File: config.mk
export PLATFORM = asap7
export DESIGN_NAME = frng_ring_link_bridge
export DESIGN_NICKNAME = d
export VERILOG_FILES = /design/src/rtl/frng_ring_link_bridge.sv
export SDC_FILE = /design/constraint.sdc
export NUM_CORES = 1
export LEC_CHECK = 0
export ABC_AREA = 1
export BUFFER_PORTS_ARGS = -buffer_cell BUFx2_ASAP7_75t_R
export CORE_MARGIN = 1.5
export CORE_UTILIZATION = 38
export CORNER = TC
export CTS_CLUSTER_DIAMETER = 15
export CTS_CLUSTER_SIZE = 10
export DETAILED_ROUTE_END_ITERATION = 10
export PLACE_DENSITY = 0.64
export SYNTH_ARGS = -nofsm -noshare
export SYNTH_HDL_FRONTEND = slang
export SYNTH_SLANG_ARGS = --single-unit
File: constraint.sdc
# times in ps, capacitances in fF
create_clock -name i_clk -period 2330 [get_ports i_clk]
set_clock_uncertainty 15 [all_clocks]
set_input_delay 116.5 -clock i_clk [delete_from_list [all_inputs] [get_ports i_clk]]
set_output_delay 116.5 -clock i_clk [all_outputs]
set_load 5 [all_outputs]
File: src/rtl/frng_ring_link_bridge.sv
// Ring channel bridge: holds N_CH channel registers fed by remote gets, local writes and the
// anchor loop, and streams changed channels out as round-robin put transfers.
module frng_ring_link_bridge #(
   parameter int unsigned N_CH          = 4,
   parameter int unsigned DATA_W        = 32,
   parameter bit          PUT_ON_CHANGE = 1'b1,
   parameter int unsigned CNT_W         = 16,
   localparam int unsigned IDX_W        = (N_CH > 1) ? $clog2(N_CH) : 1
) (
   input  logic                     i_clk,
   input  logic                     reset,
   input  logic                     i_get_valid,
   input  logic [IDX_W-1:0]         i_get_idx,
   input  logic [DATA_W-1:0]        i_get_data,
   input  logic                     i_loc_we,
   input  logic [IDX_W-1:0]         i_loc_idx,
   input  logic [DATA_W-1:0]        i_loc_data,
   input  logic                     i_anchor_en,
   output logic                     o_put_valid,
   input  logic                     i_put_ready,
   output logic [IDX_W-1:0]         o_put_idx,
   output logic [DATA_W-1:0]        o_put_data,
   output logic [N_CH*DATA_W-1:0]   o_chan,
   output logic [N_CH-1:0]          o_pending,
   output logic [CNT_W-1:0]         o_coalesce_cnt,
   output logic                     o_err
);

   localparam logic [IDX_W:0] NChX = (IDX_W + 1)'(N_CH);

   typedef enum logic {StIdle, StSend} state_e;

   state_e              state_q, state_d;
   logic [DATA_W-1:0]   ch_q [N_CH];
   logic [DATA_W-1:0]   ch_d [N_CH];
   logic [N_CH-1:0]     pend_q, pend_d;
   logic [IDX_W-1:0]    put_idx_q, put_idx_d;
   logic [DATA_W-1:0]   put_data_q, put_data_d;
   logic [IDX_W-1:0]    rr_q, rr_d;
   logic [CNT_W-1:0]    cnt_q, cnt_d;
   logic                err_q, err_d;

   logic                get_ok, loc_ok, hs;
   logic [N_CH-1:0]     get_sel, loc_sel, anc_sel, upd, changed, clr, reset_vec, rem;
   logic [IDX_W-1:0]    nxt_idx;
   int unsigned         coal_inc;
   logic [CNT_W:0]      cnt_sum;

   // First set bit of req at or after start, wrapping modulo N_CH.
   function automatic logic [IDX_W-1:0] pick(input logic [N_CH-1:0] req,
                                             input logic [IDX_W-1:0] start);
      logic        found;
      int unsigned j;
      pick  = start;
      found = 1'b0;
      for (int k = 0; k < N_CH; k++) begin
         j = (int'(start) + k) % N_CH;
         if (!found && req[j]) begin
            pick  = IDX_W'(j);
            found = 1'b1;
         end
      end
   endfunction

   assign get_ok  = i_get_valid && ({1'b0, i_get_idx} < NChX);
   assign loc_ok  = i_loc_we && ({1'b0, i_loc_idx} < NChX);
   assign hs      = (state_q == StSend) && i_put_ready;
   assign nxt_idx = (put_idx_q == IDX_W'(N_CH - 1)) ? '0 : put_idx_q + 1'b1;

   always_comb begin
      get_sel = '0;
      loc_sel = '0;
      anc_sel = '0;
      if (get_ok) get_sel[i_get_idx] = 1'b1;
      if (loc_ok) loc_sel[i_loc_idx] = 1'b1;
      anc_sel[0] = i_anchor_en;
   end

   // Channel updates with get > local > anchor priority.
   always_comb begin
      upd = '0;
      for (int c = 0; c < N_CH; c++) begin
         ch_d[c] = ch_q[c];
         if (get_sel[c]) begin
            ch_d[c] = i_get_data;
            upd[c]  = 1'b1;
         end else if (loc_sel[c]) begin
            ch_d[c] = i_loc_data;
            upd[c]  = 1'b1;
         end else if (anc_sel[c]) begin
            ch_d[c] = ch_q[N_CH-1];
            upd[c]  = 1'b1;
         end
      end
   end

   always_comb begin
      clr = '0;
      if (hs) clr[put_idx_q] = 1'b1;
      for (int c = 0; c < N_CH; c++) begin
         changed[c] = upd[c] && (!PUT_ON_CHANGE || (ch_d[c] != ch_q[c]));
      end
      pend_d    = changed | (pend_q & ~clr);
      reset_vec = changed & pend_q & ~clr;
   end

   // Coalesce events: each dropped source plus each re-set of a still-pending channel.
   always_comb begin
      coal_inc = $countones(reset_vec);
      if (|(get_sel & loc_sel)) coal_inc = coal_inc + 1;
      if (anc_sel[0] && (get_sel[0] || loc_sel[0])) coal_inc = coal_inc + 1;
      cnt_sum = {1'b0, cnt_q} + (CNT_W + 1)'(coal_inc);
      cnt_d   = cnt_sum[CNT_W] ? '1 : cnt_sum[CNT_W-1:0];
      err_d   = err_q || (i_get_valid && !get_ok) || (i_loc_we && !loc_ok);
   end

   always_comb begin
      state_d    = state_q;
      put_idx_d  = put_idx_q;
      put_data_d = put_data_q;
      rr_d       = rr_q;
      rem        = pend_q & ~clr;
      case (state_q)
         StIdle: begin
            if (|pend_q) begin
               put_idx_d  = pick(pend_q, rr_q);
               put_data_d = ch_q[put_idx_d];
               state_d    = StSend;
            end
         end
         StSend: begin
            if (i_put_ready) begin
               rr_d = nxt_idx;
               if (|rem) begin
                  put_idx_d  = pick(rem, nxt_idx);
                  put_data_d = ch_q[put_idx_d];
               end else begin
                  state_d = StIdle;
               end
            end
         end
         default: state_d = StIdle;
      endcase
   end

   always_ff @(posedge i_clk) begin
      if (reset) begin
         state_q    <= StIdle;
         pend_q     <= '0;
         put_idx_q  <= '0;
         put_data_q <= '0;
         rr_q       <= '0;
         cnt_q      <= '0;
         err_q      <= 1'b0;
         for (int c = 0; c < N_CH; c++) ch_q[c] <= '0;
      end else begin
         state_q    <= state_d;
         pend_q     <= pend_d;
         put_idx_q  <= put_idx_d;
         put_data_q <= put_data_d;
         rr_q       <= rr_d;
         cnt_q      <= cnt_d;
         err_q      <= err_d;
         for (int c = 0; c < N_CH; c++) ch_q[c] <= ch_d[c];
      end
   end

   always_comb begin
      for (int c = 0; c < N_CH; c++) o_chan[c*DATA_W +: DATA_W] = ch_q[c];
   end

   assign o_put_valid    = (state_q == StSend);
   assign o_put_idx      = put_idx_q;
   assign o_put_data     = put_data_q;
   assign o_pending      = pend_q;
   assign o_coalesce_cnt = cnt_q;
   assign o_err          = err_q;

endmodule

File: asap7_excerpts/config.mk
# From asap7/config.mk (excerpt)
# A value set with ?= is a default, which the design's own settings replace.
export DONT_USE_CELLS          = *x1p*_ASAP7* *xp*_ASAP7*
export DONT_USE_CELLS          += SDF* ICG*
export IO_PLACER_H             ?= M4
export IO_PLACER_V             ?= M5
export MIN_ROUTING_LAYER       ?= M2
export MIN_CLK_ROUTING_LAYER   ?= M4
export MAX_ROUTING_LAYER       ?= M7
File: asap7_excerpts/tech.lef
# From asap7/lef/asap7_tech_1x_201209.lef (excerpt)
LAYER M1
  TYPE ROUTING ;
  DIRECTION VERTICAL ;
  PITCH 0.036 ;
  WIDTH 0.018 ;
END M1
LAYER M2
  TYPE ROUTING ;
  DIRECTION HORIZONTAL ;
  WIDTH 0.018 ;
  PITCH 0.045 0.036 ;
END M2
LAYER M3
  TYPE ROUTING ;
  DIRECTION VERTICAL ;
  PITCH 0.036 ;
  WIDTH 0.018 ;
END M3
LAYER M4
  TYPE ROUTING ;
  DIRECTION HORIZONTAL ;
  PITCH 0.048 ;
  WIDTH 0.024 ;
END M4
LAYER M5
  TYPE ROUTING ;
  DIRECTION VERTICAL ;
  PITCH 0.048 ;
  WIDTH 0.024 ;
END M5
LAYER M6
  TYPE ROUTING ;
  DIRECTION HORIZONTAL ;
  PITCH 0.064 ;
  WIDTH 0.032 ;
END M6
LAYER M7
  TYPE ROUTING ;
  DIRECTION VERTICAL ;
  PITCH 0.064 ;
  WIDTH 0.032 ;
  TYPE ROUTING ;
  DIRECTION VERTICAL ;
END M7
# From asap7/lef/asap7sc7p5t_28_R_1x_220121a.lef (excerpt)
SITE asap7sc7p5t
  CLASS CORE ;
  SIZE 0.054 BY 0.270 ;
END asap7sc7p5t
File: asap7_excerpts/setRC.tcl
# From asap7/setRC.tcl (excerpt)
# kohm/um and fF/um, for estimates until the routed wires are extracted.
set_layer_rc -layer M2 -resistance 4.62311E-02 -capacitance 1.84542E-01
set_layer_rc -layer M3 -resistance 3.63251E-02 -capacitance 1.53955E-01
set_layer_rc -layer M4 -resistance 2.03083E-02 -capacitance 1.89434E-01
set_layer_rc -layer M5 -resistance 1.93005E-02 -capacitance 1.71593E-01
set_layer_rc -layer M6 -resistance 1.18619E-02 -capacitance 1.76146E-01
set_layer_rc -layer M7 -resistance 1.25311E-02 -capacitance 1.47030E-01
set_wire_rc -signal -resistance 3.23151E-02 -capacitance 1.73323E-01
set_wire_rc -clock -resistance 5.13971E-02 -capacitance 1.44549E-01
File: asap7_excerpts/cells.lib
/* Parts of the Liberty data used for synthesis and timing (excerpt, values as in the source).
   Cells: for some kinds of gate, the type with the most total area after synthesis (run 1). It also
   covers part of the worst setup path after synthesis (run 1). Delay tables are given for some arcs
   of that path, cut to the rows and columns near its slews and loads. Where several tables fit an
   arc's edges, the slowest sets its delay; tables that set no delay on this path are left out. All
   files have the units and conditions of the first. Everything else is left out. */
/* asap7/lib/NLDM/asap7sc7p5t_INVBUF_RVT_TT_nldm_220122.lib.gz */
library (asap7sc7p5t_INVBUF_RVT_TT_nldm_211120) {
  delay_model : table_lookup;
  capacitive_load_unit (1,ff);
  leakage_power_unit : "1pW";
  time_unit : "1ps";
  voltage_unit : "1V";
  nom_temperature : 25;
  nom_voltage : 0.7;
  operating_conditions (PVT_0P7V_25C) {
    process : 1;
    temperature : 25;
    voltage : 0.7;
  }
  lu_table_template (delay_template_7x7_x1) {
    variable_1 : input_net_transition;
    variable_2 : total_output_net_capacitance;
  }
  cell (BUFx2_ASAP7_75t_R) {
    area : 0.0729;
    pin (Y) {
      direction : output;
      function : "A";
      timing () {
        related_pin : "A";
        timing_sense : positive_unate;
        timing_type : combinational;
        cell_rise (delay_template_7x7_x1) {
          index_1 ("5, 10, 20, 40");
          index_2 ("2.88, 5.76");
          values ( \
            "20.4947, 26.5415", \
            "22.2233, 28.3809", \
            "25.515, 31.5351", \
            "31.04, 37.1229" \
          );
        }
      }
    }
    pin (A) {
      direction : input;
      capacitance : 0.534279;
    }
  }
}
/* asap7/lib/NLDM/asap7sc7p5t_OA_RVT_TT_nldm_211120.lib.gz */
library (asap7sc7p5t_OA_RVT_TT_nldm_211120) {
  lu_table_template (delay_template_7x7_x1) {
    variable_1 : input_net_transition;
    variable_2 : total_output_net_capacitance;
  }
  cell (OAI22x1_ASAP7_75t_R) {
    area : 0.1458;
    leakage_power () {
      value : 175.944;
    }
    pin (Y) {
      direction : output;
      function : "(!A1 * !A2) + (!B1 * !B2)";
      timing () {
        related_pin : "B2";
        timing_sense : negative_unate;
        timing_type : combinational;
        when : "(A1 * A2 * !B1)";
        cell_rise (delay_template_7x7_x1) {
          index_1 ("40, 80");
          index_2 ("1.44, 2.88");
          values ( \
            "25.7344, 32.175", \
            "33.9236, 42.5029" \
          );
        }
      }
    }
    pin (A1) {
      direction : input;
      capacitance : 1.07027;
    }
    pin (A2) {
      direction : input;
      capacitance : 1.2082;
    }
    pin (B1) {
      direction : input;
      capacitance : 0.978748;
    }
    pin (B2) {
      direction : input;
      capacitance : 1.12179;
    }
  }
}
/* asap7/lib/NLDM/asap7sc7p5t_SEQ_RVT_TT_nldm_220123.lib */
library (asap7sc7p5t_SEQ_RVT_TT_nldm_220123) {
  cell (DFFHQNx1_ASAP7_75t_R) {
    area : 0.2916;
    leakage_power () {
      value : 229.737;
    }
    pin (QN) {
      direction : output;
      function : "IQN";
    }
    pin (CLK) {
      direction : input;
      capacitance : 0.474736;
    }
    pin (D) {
      direction : input;
      capacitance : 0.558822;
    }
    ff (IQN,IQNN) {
      clocked_on : "CLK";
      next_state : "!D";
    }
  }
}
/* asap7/lib/NLDM/asap7sc7p5t_SIMPLE_RVT_TT_nldm_211120.lib.gz */
library (asap7sc7p5t_SIMPLE_RVT_TT_nldm_211120) {
  lu_table_template (delay_template_7x7_x1) {
    variable_1 : input_net_transition;
    variable_2 : total_output_net_capacitance;
  }
  cell (AND3x1_ASAP7_75t_R) {
    area : 0.08748;
    pin (Y) {
      direction : output;
      function : "(A * B * C)";
      timing () {
        related_pin : "A";
        timing_sense : positive_unate;
        timing_type : combinational;
        cell_rise (delay_template_7x7_x1) {
          index_1 ("20, 40");
          index_2 ("0.72, 1.44, 2.88, 5.76");
          values ( \
            "26.0651, 29.7847, 36.242, 48.0587", \
            "30.938, 34.7693, 41.3084, 53.1461" \
          );
        }
      }
    }
    pin (A) {
      direction : input;
      capacitance : 0.589755;
    }
    pin (B) {
      direction : input;
      capacitance : 0.553015;
    }
    pin (C) {
      direction : input;
      capacitance : 0.55229;
    }
  }
  cell (NOR2x1_ASAP7_75t_R) {
    area : 0.08748;
    leakage_power () {
      value : 82.0628;
    }
    pin (Y) {
      direction : output;
      function : "(!A * !B)";
      timing () {
        related_pin : "B";
        timing_sense : negative_unate;
        timing_type : combinational;
        cell_fall (delay_template_7x7_x1) {
          index_1 ("20, 40");
          index_2 ("1.44, 2.88");
          values ( \
            "14.8341, 19.867", \
            "19.5744, 26.2043" \
          );
        }
      }
    }
    pin (A) {
      direction : input;
      capacitance : 1.00136;
    }
    pin (B) {
      direction : input;
      capacitance : 1.01718;
    }
  }
  cell (XOR2x2_ASAP7_75t_R) {
    area : 0.16038;
    leakage_power () {
      value : 239.295;
    }
    pin (Y) {
      direction : output;
      function : "(A * !B) + (!A * B)";
      timing () {
        related_pin : "A";
        timing_sense : negative_unate;
        timing_type : combinational;
        when : "B";
        cell_fall (delay_template_7x7_x1) {
          index_1 ("10, 20, 40");
          index_2 ("1.44, 2.88");
          values ( \
            "27.7236, 30.7287", \
            "30.4971, 33.4898", \
            "34.4458, 37.431" \
          );
        }
      }
    }
    pin (A) {
      direction : input;
      capacitance : 0.920837;
    }
    pin (B) {
      direction : input;
      capacitance : 0.972031;
    }
  }
}
== After elaboration in Yosys (flattened, before gate mapping) ==
Memory sizes are Yosys's and may differ from the RTL's.
Index checks and enable logic that the tools add are counted.
Storage, ports and cells
  register bits after elaboration: 57
  bits in writable memories: 128
  input bits: 74
  word-level logic and storage cells: 178
  memories: 1
Memories
  ch_q: words 4, width 32, read ports 6, clocked after memory_dff 0, wr ports 4, line 34  | logic [DATA_W-1:0] ch_q [N_CH];
Operators by class
  add/sub/neg operators: 13
  $lt $le $gt $ge: 14
  eq/ne operators: 8
  muxes and demuxes: 98
  bitwise gates (word level): 11
  reductions and logical operators: 27
Operators by type and width (number)
  32-bit two-way mux: 16
  32-bit != test: 4
  32-bit one-hot mux with 2 select lines: 1
  1-bit two-way mux: 47
  2-bit by 3-bit < comparator with 1-bit output (second input constant): 11
  2-bit two-way mux: 15
  16-bit by 17-bit adder with 17-bit output: 1
  17-bit two-way mux: 1
  4-bit AND: 4
  1-bit binary-select mux with 2-bit select: 8
  16-bit two-way mux: 1
  4-bit two-way mux: 4
  1-bit logical AND: 15
  4-bit OR reduction: 3
  2-bit adder (second input constant): 4
  2-bit by 1-bit adder with 2-bit output (second input constant): 3
  1-bit demux with 2-bit select: 3
  2-bit by 1-bit >= comparator with 1-bit output (second input constant): 3
  1-bit logical NOT: 6
  4-bit by 1-bit adder with 5-bit output (second input constant): 1
  1-bit by 1-bit adder with 2-bit output: 2
  3-bit by 1-bit adder with 4-bit output (second input constant): 1
  2-bit != test (second input constant): 2
  4-bit NOT: 1
  other kinds (11): 14

== Longest topological paths before layout ==
Gate-level depths: netlist (run 1).
An unclocked memory read counts as a cell.
  word-level depth: 35
  gate-level depth with buffers: 30
  gate-level depth less buffers: 28

== Worst setup path after synthesis (run 1) ==
Ideal clock, no wire load.
  kind: input port to flip-flop
  start: in i_get_idx[0]
  end: reg cnt_q[10], in the netlist o_coalesce_cnt[10]
  setup time: 18.0 ps
  data arrival time: 868.5 ps
  data required time: 2297.0 ps
  path slack: 1428.6 ps
  cell stages on the path: 29
  cells stage by stage: INVx1 > AND3x1 > BUFx2 > INVx1 > BUFx2 > OAI22x1 > XOR2x2 > OR4x1 > NOR2x1 > NAND2x1 > NOR2x1 > NOR2x1 > FAx1 > INVx1 > FAx1 > XNOR2x2 > NAND2x1 > FAx1 > NAND2x1 > NOR2x1 > NAND2x1 > NOR2x1 > NAND2x1 > NOR2x1 > AND3x1 > AND3x1 > AND2x2 > BUFx2 > OA21x2
On the way
  cells in the longest elaborated chain, start to end: 18
  elaborated cells on any way between the ends: 37
  classes of those cells: 6 x add/sub; 2 x order compare; 4 x eq/ne; 14 x mux; 3 x bitwise; 8 x reduce/logical
Ends and longest elaborated chain
  from (decl): line 13  | input logic [IDX_W-1:0] i_get_idx,
  2-bit by 3-bit < comparator with 1-bit output (implied by the code) / 2-bit by 1-bit >= comparator with 1-bit output (equally long branches): line 74  | if (get_ok) get_sel[i_get_idx] = 1'b1;
  1-bit logical AND (implied by the code): line 74
  1-bit two-way mux (implied by the code): line 74
  1-bit demux with 2-bit select *: line 74
  4-bit two-way mux *: line 74
  32-bit two-way mux: line 84  | if (get_sel[c]) begin
  32-bit != test: line 101  | changed[c] = upd[c] && (!PUT_ON_CHANGE || (ch_d[c] != ch_q[c]));
  1-bit logical AND: line 101
  4-bit AND (2 in a row): line 104  | reset_vec = changed & pend_q & ~clr;
  1-bit by 1-bit adder with 2-bit output (implied by the code): line 109  | coal_inc = $countones(reset_vec);
  2-bit by 2-bit adder with 3-bit output (implied by the code): line 109
  3-bit by 1-bit adder with 4-bit output: line 110  | if (|(get_sel & loc_sel)) coal_inc = coal_inc + 1;
  4-bit two-way mux: line 110
  4-bit by 1-bit adder with 5-bit output: line 111  | if (anc_sel[0] && (get_sel[0] || loc_sel[0])) coal_inc = coal_inc + 1;
  17-bit two-way mux *: line 111
  16-bit by 17-bit adder with 17-bit output *: line 112  | cnt_sum = {1'b0, cnt_q} + (CNT_W + 1)'(coal_inc);
  16-bit two-way mux *: line 113  | cnt_d = cnt_sum[CNT_W] ? '1 : cnt_sum[CNT_W-1:0];
  to (signal assigned): line 162  | cnt_q <= cnt_d;
  to (decl): line 40  | logic [CNT_W-1:0] cnt_q, cnt_d;
Every way passes the cells marked *; elsewhere a longest branch is shown, timed or not.
A chain may end at the register's enable or synchronous reset.

== Final worst setup path (run 1) ==
  start: in i_anchor_en
  end: reg cnt_q[2], in the netlist o_coalesce_cnt[2]
On the way
  cells in the longest elaborated chain, start to end: 15
  elaborated cells on any way between the ends: 19
  classes of those cells: 5 x add/sub; 1 x eq/ne; 9 x mux; 2 x bitwise; 2 x reduce/logical
Ends and longest elaborated chain
  from (decl): line 18  | input logic i_anchor_en,
  32-bit two-way mux: line 90  | end else if (anc_sel[c]) begin
  32-bit two-way mux: line 87  | end else if (loc_sel[c]) begin
  32-bit two-way mux: line 84
  32-bit != test: line 101
  1-bit logical AND: line 101
  4-bit AND (2 in a row): line 104
  1-bit by 1-bit adder with 2-bit output (implied by the code): line 109
  2-bit by 2-bit adder with 3-bit output (implied by the code): line 109
  3-bit by 1-bit adder with 4-bit output: line 110
  4-bit two-way mux: line 110
  4-bit by 1-bit adder with 5-bit output: line 111
  17-bit two-way mux *: line 111
  16-bit by 17-bit adder with 17-bit output *: line 112
  16-bit two-way mux *: line 113
Marks and branches as above.

== The excerpt's cells in the synthesized netlist (run 1) ==
Cells by type
  DFFHQNx1: number 185, area 53.946 sq um
  NOR2x1: number 424, area 37.092 sq um
  XOR2x2: number 137, area 21.972 sq um
  OAI22x1: number 128, area 18.662 sq um
  BUFx2: number 100, area 7.290 sq um
  AND3x1: number 12, area 1.050 sq um
  other types (37): number 1051, area 99.275 sq um
  all cells: number 2037, area 239.287 sq um

== Slew, load and delay along the worst setup path after synthesis (run 1) ==
Ideal clock, no wire load.
Start of the path
  kind: input port to flip-flop
  input arrival: 116.5 ps
Arc by arc
  INVx1: pins A -> Y, edge in and out fall -> rise, slew at the input 0.0 ps, fanout 2, output load 1.14 fF, arc delay 6.8 ps
  AND3x1: pins B -> Y, edge in and out rise -> rise, slew at the input 11.6 ps, fanout 1, output load 0.53 fF, arc delay 23.5 ps
  BUFx2: pins A -> Y, edge in and out rise -> rise, slew at the input 11.3 ps, fanout 8, output load 4.48 fF, arc delay 26.1 ps
  INVx1: pins A -> Y, edge in and out rise -> fall, slew at the input 23.5 ps, fanout 5, output load 3.82 fF, arc delay 22.6 ps
  BUFx2: pins A -> Y, edge in and out fall -> fall, slew at the input 29.6 ps, fanout 10, output load 11.06 fF, arc delay 44.2 ps
  OAI22x1: pins B2 -> Y, edge in and out fall -> rise, slew at the input 41.1 ps, fanout 2, output load 1.86 fF, arc delay 27.8 ps
  XOR2x2: pins A -> Y, edge in and out rise -> fall, slew at the input 34.9 ps, fanout 1, output load 0.57 fF, arc delay 31.6 ps
  OR4x1: pins D -> Y, edge in and out fall -> fall, slew at the input 9.5 ps, fanout 1, output load 1.00 fF, arc delay 39.2 ps
  NOR2x1: pins A -> Y, edge in and out fall -> rise, slew at the input 16.1 ps, fanout 1, output load 0.99 fF, arc delay 13.7 ps
  NAND2x1: pins B -> Y, edge in and out rise -> fall, slew at the input 15.3 ps, fanout 1, output load 1.00 fF, arc delay 10.2 ps
  NOR2x1: pins A -> Y, edge in and out fall -> rise, slew at the input 11.7 ps, fanout 2, output load 1.98 fF, arc delay 16.5 ps
  NOR2x1: pins B -> Y, edge in and out rise -> fall, slew at the input 22.1 ps, fanout 1, output load 1.83 fF, arc delay 16.7 ps
  [5 not listed]
  FAx1: pins CI -> CON, edge in and out fall -> rise, slew at the input 19.7 ps, fanout 2, output load 1.93 fF, arc delay 32.8 ps
  NAND2x1: pins A -> Y, edge in and out rise -> fall, slew at the input 55.0 ps, fanout 2, output load 1.94 fF, arc delay 19.9 ps
  NOR2x1: pins B -> Y, edge in and out fall -> rise, slew at the input 25.5 ps, fanout 2, output load 1.83 fF, arc delay 18.8 ps
  NAND2x1: pins B -> Y, edge in and out rise -> fall, slew at the input 24.0 ps, fanout 2, output load 1.94 fF, arc delay 15.6 ps
  NOR2x1: pins B -> Y, edge in and out fall -> rise, slew at the input 22.4 ps, fanout 2, output load 1.83 fF, arc delay 18.0 ps
  NAND2x1: pins B -> Y, edge in and out rise -> fall, slew at the input 23.4 ps, fanout 2, output load 1.94 fF, arc delay 15.4 ps
  NOR2x1: pins B -> Y, edge in and out fall -> rise, slew at the input 22.4 ps, fanout 4, output load 2.57 fF, arc delay 21.1 ps
  AND3x1: pins A -> Y, edge in and out rise -> rise, slew at the input 29.2 ps, fanout 4, output load 3.36 fF, arc delay 40.5 ps
  AND3x1: pins A -> Y, edge in and out rise -> rise, slew at the input 35.9 ps, fanout 3, output load 2.09 fF, arc delay 36.7 ps
  AND2x2: pins B -> Y, edge in and out rise -> rise, slew at the input 25.2 ps, fanout 6, output load 3.27 fF, arc delay 29.9 ps
  BUFx2: pins A -> Y, edge in and out rise -> rise, slew at the input 20.4 ps, fanout 10, output load 5.55 fF, arc delay 31.2 ps
  OA21x2: pins A1 -> Y, edge in and out rise -> rise, slew at the input 28.1 ps, fanout 1, output load 0.56 fF, arc delay 25.9 ps
At the end point
  data arrival time: 868.5 ps
  data required time: 2297.0 ps
  path slack: 1428.6 ps

==> impl_metrics.tcl, run 1 <==
set metrics [dict create \
    swShare_pct 44.2 \
    gp_congestion 0.599 \
    portBuffers 256 \
    clk_latency_ps 85 \
    critical_path.max_fanout 34 \
    cts_setup_buffers 0 \
    grt.total_usage_pct 10.9 \
    synth_ff_type "DFFHQNx1" \
    postLayoutCellArea_um2 259 \
    remaining_drc_errors 0 \
    outcome "finished, violations left" \
    grt_pass1_vias 16400 \
    required_ps 2378 \
    dpl_cell_area_um2 252 \
    cts.clk_slew.worst_paths_ps 15 \
    ir_drop_v 0.000832 \
    crit_family "simple AND/OR/NAND/NOR gates" \
    syn2layout_area_growth_pct 8.33 \
    p_leak_nw 214 \
    rsz0062_at_grt "false" \
    synthesis.area_um2 239 \
    place_hpwl_um 5730 \
    combPwrFrac_pct 48.9 \
    yosysSeqAreaShare_pct 22.5 \
    drv_slew 1 \
    grt_max_degree 69 \
    drt-wirelength-per-cell_um 3.11 \
    synthArstFlopShare_pct 0 \
    yosysTopAreaCell "DFFHQNx1" \
    synth_area_leaders "DFFHQNx1, NOR2x1, XOR2x2, OAI22x1, AO21x1" \
    die_area_um2 789 \
    fmax_mhz 972 \
    cap_violations 0 \
    pre_cts_slack_ps 1242 \
    crit_slowest_cell "INVx1" \
    p_seq_share_pct 28.0 \
    fin_crit_ps 1029 \
    coreArea_um2 622 \
    ys_ff_latch 185 \
    clkSinkCount 185 \
    finalSetupTns_ps 0 \
    drt_iter0_drc 287 \
    start_util_pct 38.4 \
    setup_viol 0 \
    cp_num_buf_inv 3 \
    ctsResizeCount 0 \
    vias 18800 \
    worstSetupStartpoint "i_anchor_en" \
    ios 258 \
    rows 92 \
    period_share_pct 44.1 \
    ant_nets 0 \
    crit_path_frequent_cell "NOR2x1" \
    worst_pin_slew_ps 320 \
    worstSetupPathType "input pin to flip-flop" \
    synth_warnings 1 \
    drtPass1Iterations 4 \
    violations "slew limit" \
    synth_cells 2037 \
    routed_wl_um 7390 \
    grt_first_pass_wirelength_um 10500 \
    slowest_delay_ps 149 \
    synth.distinct_cells 43 \
    mostFrequentLayoutCell "NOR2x1" \
    drive_above_1_share_pct 25.7 \
    root_buffer "BUFx8" \
    clk_path_buf_depth 2 \
    layout_common_cells "NOR2x1, BUFx2, AO21x1" \
    cts_tree "done" \
    hold_buffers 0 \
    p_clk_share_pct 23.1 \
    numCtsBuffers 17 \
    dieWidth_um 28.1 \
    total_power_uw 438 \
    hold_slack_ps 51.6 \
    p_int_uw 244 \
    nets 2261 \
    vias_per_cell 7.89 \
    h-tree-depth 4 \
    cp-start-kind "input pin" \
    p_per_area_nw_per_um2 1690 \
    crit_path_end_kind "flip-flop" \
    synth_area_per_cell_um2 0.117 \
    synth_top_area_share_pct 22.5 \
    hold_class "flip-flop to flip-flop" \
    cp.arrival_ps 1077 \
    min_from "o_put_data[9]" \
    die_h_um 28.1 \
    num_antenna_cells 0 \
    synth_fp_nets 2114 \
    p_switching_uw 193 \
    r2r_start "ch_q[3][5]" \
    hold_viol 0 \
    maxSlewHeadroom_pct -0.00921 \
    worst_slack_ps 1301 \
    overflow 0 \
]
## through the flow
stage                     utilization [%]  std cells
after floorplan                         -       2037
after global placement               40.4       2349
after detailed placement             40.4       2349
after CTS                            41.6       2380
after global routing                 41.6       2380
final                                41.6       2380
## path summary, 6_finish.rpt
kind / endpoint / slack, ps / depth (start not counted)
setup / recovery: o_coalesce_cnt[2] / 1301 / 27
hold / removal: o_put_data[9] / 52 / 2
setup reg to reg: o_coalesce_cnt[2] / 1466 / 26
hold reg to reg: o_put_data[9] / 52 / 2
## flip-flops by register name, summed over array words and instances, names as in the netlist
signal,cells
o_put_data,32
o_put_idx,2
o_coalesce_cnt,16
o_put_valid,1
ch_q,128
o_pending,4
rr_q,2
## per-layer routing
| layer | GRT usage, % | up-vias | wire length, um |
|---|---|---|---|
| M1 | - | 6896 | - |
| M2 | 26.9 | 10300 | 2970 |
| M3 | 19.6 | 1358 | 3220 |
| M4 | 4.01 | 246 | 884 |
| M5 | 3.14 | 4 | 309 |
| M6 | 0 | 0 | 1 |
| M7 | 0 | - | 0 |
## Yosys cell counts, drive strengths merged (2+ instances only)
master / count
AND2: 44
AND3: 12
AND4: 4
AO21: 209
AOI21: 97
AOI211: 12
AOI22: 8
BUF: 143
DFFHQN: 185
FA: 3
INV: 213
NAND2: 199
NAND3: 33
NOR2: 435
NOR3: 2
OA21: 31
OA211: 2
OAI21: 102
OAI22: 128
OR2: 3
OR4: 29
XNOR2: 3
XOR2: 137
## tightest hold or removal path, cell delays in order (launching register included)
cell      delay [ps]
DFFHQNx1          51
AO21x1            21
AOI21x1            8
## logic make-up (layout without fill, tap and decap cells)
kind of cell,count (synthesis),count (layout),share of synthesized area (%)
AO/OA/AOI/OAI,591,591,28.0
AND/OR/NAND/NOR,761,761,30.2
XOR/XNOR,140,140,9.38
adder cells (fa/ha/maj),3,3,0.256
other,1,1,0.0183
flip-flops,185,185,22.5
buffers and inverters,356,515,9.52
## power groups by stage
stage | logic (mW) | registers [mW] | clock network (mW)
after floorplan | 0.193 | 0.120 | 0
after global placement | 0.212 | 0.125 | 0
after detailed placement | 0.213 | 0.125 | 0
after CTS | 0.213 | 0.122 | 0.102
after global routing | 0.222 | 0.123 | 0.105
final | 0.214 | 0.123 | 0.101
## cell type report
class | count | area [um^2]
inverter | 213 | 9.81
fill | 3145 | 363
clock inverter | 10 | 1.43
clock buffer | 21 | 6.05
sequential | 185 | 53.9
timing repair buffer | 271 | 20.0
tap | 184 | 5.37
multi-input combinational | 1495 | 163
tie | 1 | 0.0437
Note: power is estimated with default switching activity, not from simulation.
==> run 2, diff against run 1 <==
- ABC_AREA: 1 -> 0
- PLACE_DENSITY: 0.64 -> 0.66
- clock period: 2330 -> 880 ps (I/O delays scaled with it)
==> run 2 against run 1 <==
  * The run now ends clean
  * Cell area increased by 5.9%
  * Global-route usage rose by 2.5 points
  * Register-to-register slack lost 1500 ps
  * Setup slack worse by 1300 ps
  * Total power is 140% higher
  * Cell count rose by 7.0%
  * Clock power rose to 2.9 times the previous value
  * First-iteration DRC count grew to 3.8 times the previous value
  * Die area decreased by 0.53%
  * Via count grew 27%
  * Core utilization rose by 2.6 points
==> impl_metrics.tcl, run 2 <==
set metrics [dict create \
    outcome "finished, final reports clean" \
    synth_xor_area_share_pct 4.38 \
    synthMostInstantiatedCell "INVx1" \
    rows 92 \
    synth_warnings 1 \
    worstHoldPathCells 3 \
    dieWidth_um 28.0 \
    slowest_delay_ps 76 \
    synthTopCellsByCount "INVx1, DFFHQNx1, AO221x1" \
    cp_num_cells 22 \
    yosysSeqAreaShare_pct 22.7 \
    yosysTopAreaCell "DFFHQNx1" \
    fin_crit_ps 865 \
    synth_top_area_share_pct 22.7 \
    remaining_drc_errors 0 \
    die_h_um 28.0 \
    period_share_pct 98.3 \
    root_buffer "BUFx8" \
    drt-wirelength-per-cell_um 3.65 \
    cap_violations 0 \
    synth-compound-area-share_pct 39.7 \
    crit_slowest_cell "DFFHQNx1" \
    largest_register_ff_count 128 \
    cp_num_buf_inv 3 \
    syn2layout_area_growth_pct 15.4 \
    cp-start-kind "flip-flop" \
    die_area_um2 785 \
    h-tree-depth 4 \
    grt.total_usage_pct 13.5 \
    synth_ff_type "DFFHQNx1" \
    ir_drop_v 0.00189 \
    grt_most_used_layer "M2" \
    required_ps 927 \
    clk_latency_ps 88 \
    overflow 0 \
    final_cells 2547 \
    placed_cells 2443 \
    ys_ff_latch 185 \
    cp.arrival_ps 912 \
    routed_wl_um 9290 \
    synthArstFlopShare_pct 0 \
    grt_pass1_vias 19600 \
    hold_class "input pin to flip-flop" \
    grt_first_pass_wirelength_um 12900 \
    worst_slack_ps 15.2 \
    nets 2427 \
    grtUsagem2_pct 31.4 \
    mostFrequentLayoutCell "BUFx2" \
    maxSlewHeadroom_pct 18.6 \
    crit_family "simple AND/OR/NAND/NOR gates" \
    drt_iter0_drc 1101 \
    synth.distinct_cells 46 \
    pre_cts_slack_ps -30.5 \
    coreArea_um2 621 \
    place_hpwl_um 7180 \
    top_register "ch_q" \
    synthesis.area_um2 238 \
    start_util_pct 38.3 \
    worstSetupPathType "flip-flop to flip-flop" \
    critical_path.max_fanout 7 \
    grt_max_degree 65 \
    cts.clk_slew.worst_paths_ps 18 \
    gp_congestion 0.671 \
    drtPass1Iterations 8 \
    synth_cells 2063 \
    clk_path_buf_depth 2 \
    cts_tree "done" \
    fmax_mhz 1160 \
    numCtsBuffers 17 \
    ant_nets 0 \
    m4_usage_pct 6.45 \
    synth_fp_nets 2140 \
    crit_path_end_kind "flip-flop" \
    clkSinkCount 185 \
    hold_viol 0 \
    num_antenna_cells 0 \
    p_leak_nw 236 \
    hold_slack_ps 3.39 \
    use_m3_pct 24.4 \
    synthSimpleGateAreaFrac_pct 21.3 \
    reg2reg_depth 22 \
    portBuffers 256 \
    path_cells "AND2x2 > AO21x1 > OA211x2 > AO21x1 > XNOR2x2 > OR4x1 > OR4x1 > OA21x2 > FAx1 > INVx1 > FAx1 > XNOR2x2 > OR2x2 > FAx1 > INVx1 > OR5x1 > OR5x1 > OR3x1 > OR3x1 > OR3x1 > BUFx6f > AOI21x1" \
    vias 23900 \
    synth_area_per_cell_um2 0.115 \
    vias_per_cell 9.39 \
    setup_viol 0 \
    synth_comb_area_leader "compound AO/OA/AOI/OAI gates" \
    yosys.area_share.adder_pct 0.257 \
    drive_above_1_share_pct 44.2 \
    worst_pin_slew_ps 260 \
    ios 258 \
    synth_area_leaders "DFFHQNx1, AO221x1, OA211x2, AND2x2, AO21x1" \
    drv_slew 0 \
    layout_common_cells "BUFx2, INVx1, DFFHQNx1" \
    p_per_area_nw_per_um2 3910 \
]
-- run 2: changes by cell type after synthesis, sizes merged, moves of 69 or more --
cell | before | now
INV | 213 | 282
AO221 | 1 | 171
OA21 | 31 | 112
OA211 | 2 | 165
NAND2 | 199 | 86
NOR2 | 435 | 84
OAI21 | 102 | 8
AND3 | 12 | 84
XOR2 | 137 | 2
AND2 | 44 | 167
AOI21 | 97 | 25
OAI22 | 128 | 2
-- run 2: cell type report --
class / instances / area (um^2)
fillers: 3044 / 347
multi-input cells: 1402 / 156
flip-flops and latches: 185 / 54.0
repair buffers: 461 / 37.5
inverters: 282 / 12.5
clock buffers: 20 / 6.25
well taps: 184 / 5.37
clock inverters: 12 / 2.64
tie cells: 1 / 0.0437
-- run 2: kinds of logic (layout without fill, tap and decap cells) --
group | after synthesis | count (layout)
buffers and inverters | 475 | 775
xor gates and xnor gates | 65 | 65
DFF | 185 | 185
and+or+nand+nor | 556 | 556
adders and majority gates | 3 | 3
other | 1 | 1
AOI/OAI and AO/OA | 778 | 778
-- run 2: through the flow --
step / util (%) / setup TNS [ps] / area, um^2 / power [mW]
2_1_floorplan: - / -398 / 238 / 0.683
3_3_place_gp: 41.9 / -505 / 260 / 0.774
3_5_place_dp: 41.9 / -455 / 260 / 0.778
4_1_cts: 44.0 / 0 / 274 / 1.06
5_1_grt: 44.2 / -10.8 / 275 / 1.09
6_report: 44.2 / 0 / 275 / 1.07
-- run 2: metal layers --
layer / routed length (um) / part of all wire [%]
M7: 0 / 0
M6: 15 / 0.16
M5: 425 / 4.6
M4: 1770 / 19
M3: 4000 / 43
M2: 3080 / 33
-- run 2: final timing paths --
path                                     endpoint           start  slack (ps)
worst max-delay path            o_coalesce_cnt[7]      ch_q[3][6]          15
worst min register to register     o_put_data[19]  o_put_data[19]          47
worst max register to register  o_coalesce_cnt[7]      ch_q[3][6]          15
worst min-delay path                  ch_q[1][28]  i_loc_data[28]           3
-- run 2: what timing repair did --
action	in CTS	in global routing
setup buffers	0	5
setup endpoints to repair	0	14
endpoints found under the hold margin	83	6
hold buffers	61	5
gates resized for setup	0	4
-- run 2: where the power goes --
group,leakage [nW],internal [mW],switching (mW)
combinational,183,0.227,0.246
clock,11.7,0.162,0.126
sequential,41.6,0.283,0.0276
-- run 2: worst reg2reg max path, delay by kind of cell (launching register included) --
kind,cells,stage delay (ps)
AO/OA/AOI/OAI,5,129
buffers and inverters,3,65
AND/OR/NAND/NOR,9,351
adder cells (fa/ha/maj),3,126
XOR/XNOR,2,78
flip-flops,1,76
==> run 3, diff against run 2 <==
- CORE_UTILIZATION: 38 -> 45
- GPL_TIMING_DRIVEN: not set -> 0
- PLACE_DENSITY: 0.66 -> 0.75
==> run 3 against run 2 <==
  * Core utilization is 9.9 points higher
  * Die area is 14% lower
  * Via count is 6.3% higher
  * First-iteration DRC count is 1.4% higher
  * Fmax is 1.5% lower
  * Routed wire length is 12% higher
  * Sequential power hardly changed
  * Total power is 3.1% higher
  * Cell area is 2.5% higher
  * Worst hold slack worse by 2.3 ps
  * Critical path type is now input pin to flip-flop
  * Critical endpoint unchanged
  * Highest routed layer is now M7
==> impl_metrics.tcl, run 3 (synthesis results as in run 2) <==
set metrics [dict create \
    postLayoutCellArea_um2 281 \
    gp_congestion 0.745 \
    dpl_cell_area_um2 261 \
    period_share_pct 99.8 \
    worst_slack_ps 1.85 \
    p_leak_nw 247 \
    cp_num_buf_inv 7 \
    worstSetupPathType "input pin to flip-flop" \
    cp-start-kind "input pin" \
    vias_per_cell 9.62 \
    top_register "ch_q" \
    hold_viol 0 \
    hold_class "input pin to flip-flop" \
    die_h_um 26.0 \
    worst_pin_slew_ps 104 \
    overflow 0 \
    num_antenna_cells 0 \
    start_util_pct 45.7 \
    ios 258 \
    drt-wirelength-per-cell_um 3.94 \
    grt_first_pass_wirelength_um 13900 \
    nets 2543 \
    crit_slowest_cell "AND3x1" \
    path_cells "BUFx2 > INVx1 > AND3x1 > BUFx2 > AO21x1 > XNOR2x2 > OR4x1 > OR4x1 > OA21x2 > FAx1 > INVx1 > FAx1 > XNOR2x2 > OR2x2 > FAx1 > INVx1 > OR5x1 > OR5x1 > OR3x1 > OR3x1 > OR3x1 > BUFx6f > BUFx12f > AOI21x1" \
    wl_m2_um 2710 \
    mostFrequentLayoutCell "BUFx2" \
    drtPass1Iterations 5 \
    grt_pass1_vias 21100 \
    die_area_um2 676 \
    grt_max_degree 17 \
    finalSetupTns_ps 0 \
    setup_viol 0 \
    ant_nets 0 \
    routed_wl_um 10400 \
    drt_iter0_drc 1116 \
    rows 84 \
    wl_m3_um 4610 \
    portBuffers 251 \
    h-tree-depth 4 \
    layout_common_cells "BUFx2, INVx1, AO221x1" \
    crit_family "simple AND/OR/NAND/NOR gates" \
    numCtsBuffers 17 \
    maxSlewHeadroom_pct 67.5 \
    cap_violations 0 \
    root_buffer "BUFx8" \
    cp.arrival_ps 925 \
    ir_drop_v 0.00148 \
    grt.total_usage_pct 17.5 \
    pre_cts_slack_ps -159 \
    rsz0062_at_grt "true" \
    syn2layout_area_growth_pct 18.3 \
    required_ps 927 \
    p_per_area_nw_per_um2 3930 \
    place_hpwl_um 8290 \
    crit_path_end_kind "flip-flop" \
    clk_latency_ps 94 \
    dieWidth_um 26.0 \
    drv_slew 0 \
    fmax_mhz 1140 \
    clk_path_buf_depth 2 \
    critical_path.max_fanout 10 \
    cts_tree "done" \
    clkSinkCount 185 \
    vias 25400 \
    drive_above_1_share_pct 47.8 \
    largest_register_ff_count 128 \
    coreArea_um2 521 \
    remaining_drc_errors 0 \
    hold_slack_ps 1.04 \
    outcome "finished, final reports clean" \
    fin_crit_ps 878 \
    slowest_delay_ps 61 \
    wl_m4_um 2240 \
    cts.clk_slew.worst_paths_ps 16 \
]
==> run 3: cell types whose count changed in the layout (fill, tap and decap cells not counted), sizes merged <==
cell / previous run / this run
CKINVDC: 6 / 1
INV: 288 / 285
BUF: 481 / 603
==> run 3: report_power, final <==
part / internal [mW] / switching [mW]
Clock: 0.187 / 0.114
Sequential: 0.283 / 0.0268
Combinational: 0.233 / 0.262
==> run 3: tightest hold or removal path: cells and delay by family <==
| kind | cells | cell delay, ps |
|---|---|---|
| compound gates | 2 | 55 |
| buf+inv | 1 | 22 |
==> run 3: per-stage QoR <==
step | instances | total power, mW | utilization (%)
6_report | 2645 | 1.11 | 54.1
5_1_grt | 2645 | 1.12 | 54.1
4_1_cts | 2588 | 1.08 | 53.0
3_5_place_dp | 2482 | 0.784 | 50.2
3_3_place_gp | 2482 | 0.779 | 50.2
2_1_floorplan | 2063 | 0.683 | -
==> run 3: what timing repair did <==
action                                 4_1_cts  5_1_grt
setup buffers                               18       37
pin swaps                                    7       28
resized for setup                           16       35
endpoints found under the hold margin       87       28
cloned                                       0        1
setup endpoints to repair                   16       16
hold buffers                                58       19
==> run 3: worst paths after layout <==
kind	cells after the start	end	slack (ps)	from
hold reg to reg	1	o_put_data[5]	49	o_put_data[5]
setup / recovery	24	o_coalesce_cnt[7]	2	i_get_idx[0]
setup reg to reg	23	o_coalesce_cnt[7]	3	ch_q[3][21]
hold / removal	3	ch_q[1][27]	1	i_loc_data[27]
==> run 3: final cells by class <==
cell class	count	area [um^2]
Inverter	282	12.6
Buffer	193	15.8
Sequential cell	185	54.2
Clock buffer	26	7.63
Tap cell	168	4.90
Fill cell	2741	239
Tie cell	1	0.0437
Multi-Input combinational cell	1402	157
Clock inverter	4	0.612
Timing Repair Buffer	384	29.0
==> run 3: routing by layer <==
| metal | GRT usage (%) | share of wire (%) |
|---|---|---|
| M5 | 7.70 | 7.4 |
| M6 | 0.147 | 0.71 |
| M4 | 10.7 | 22 |
| M7 | 0.124 | 0.077 |
| M3 | 33.7 | 44 |
| M2 | 34.0 | 26 |
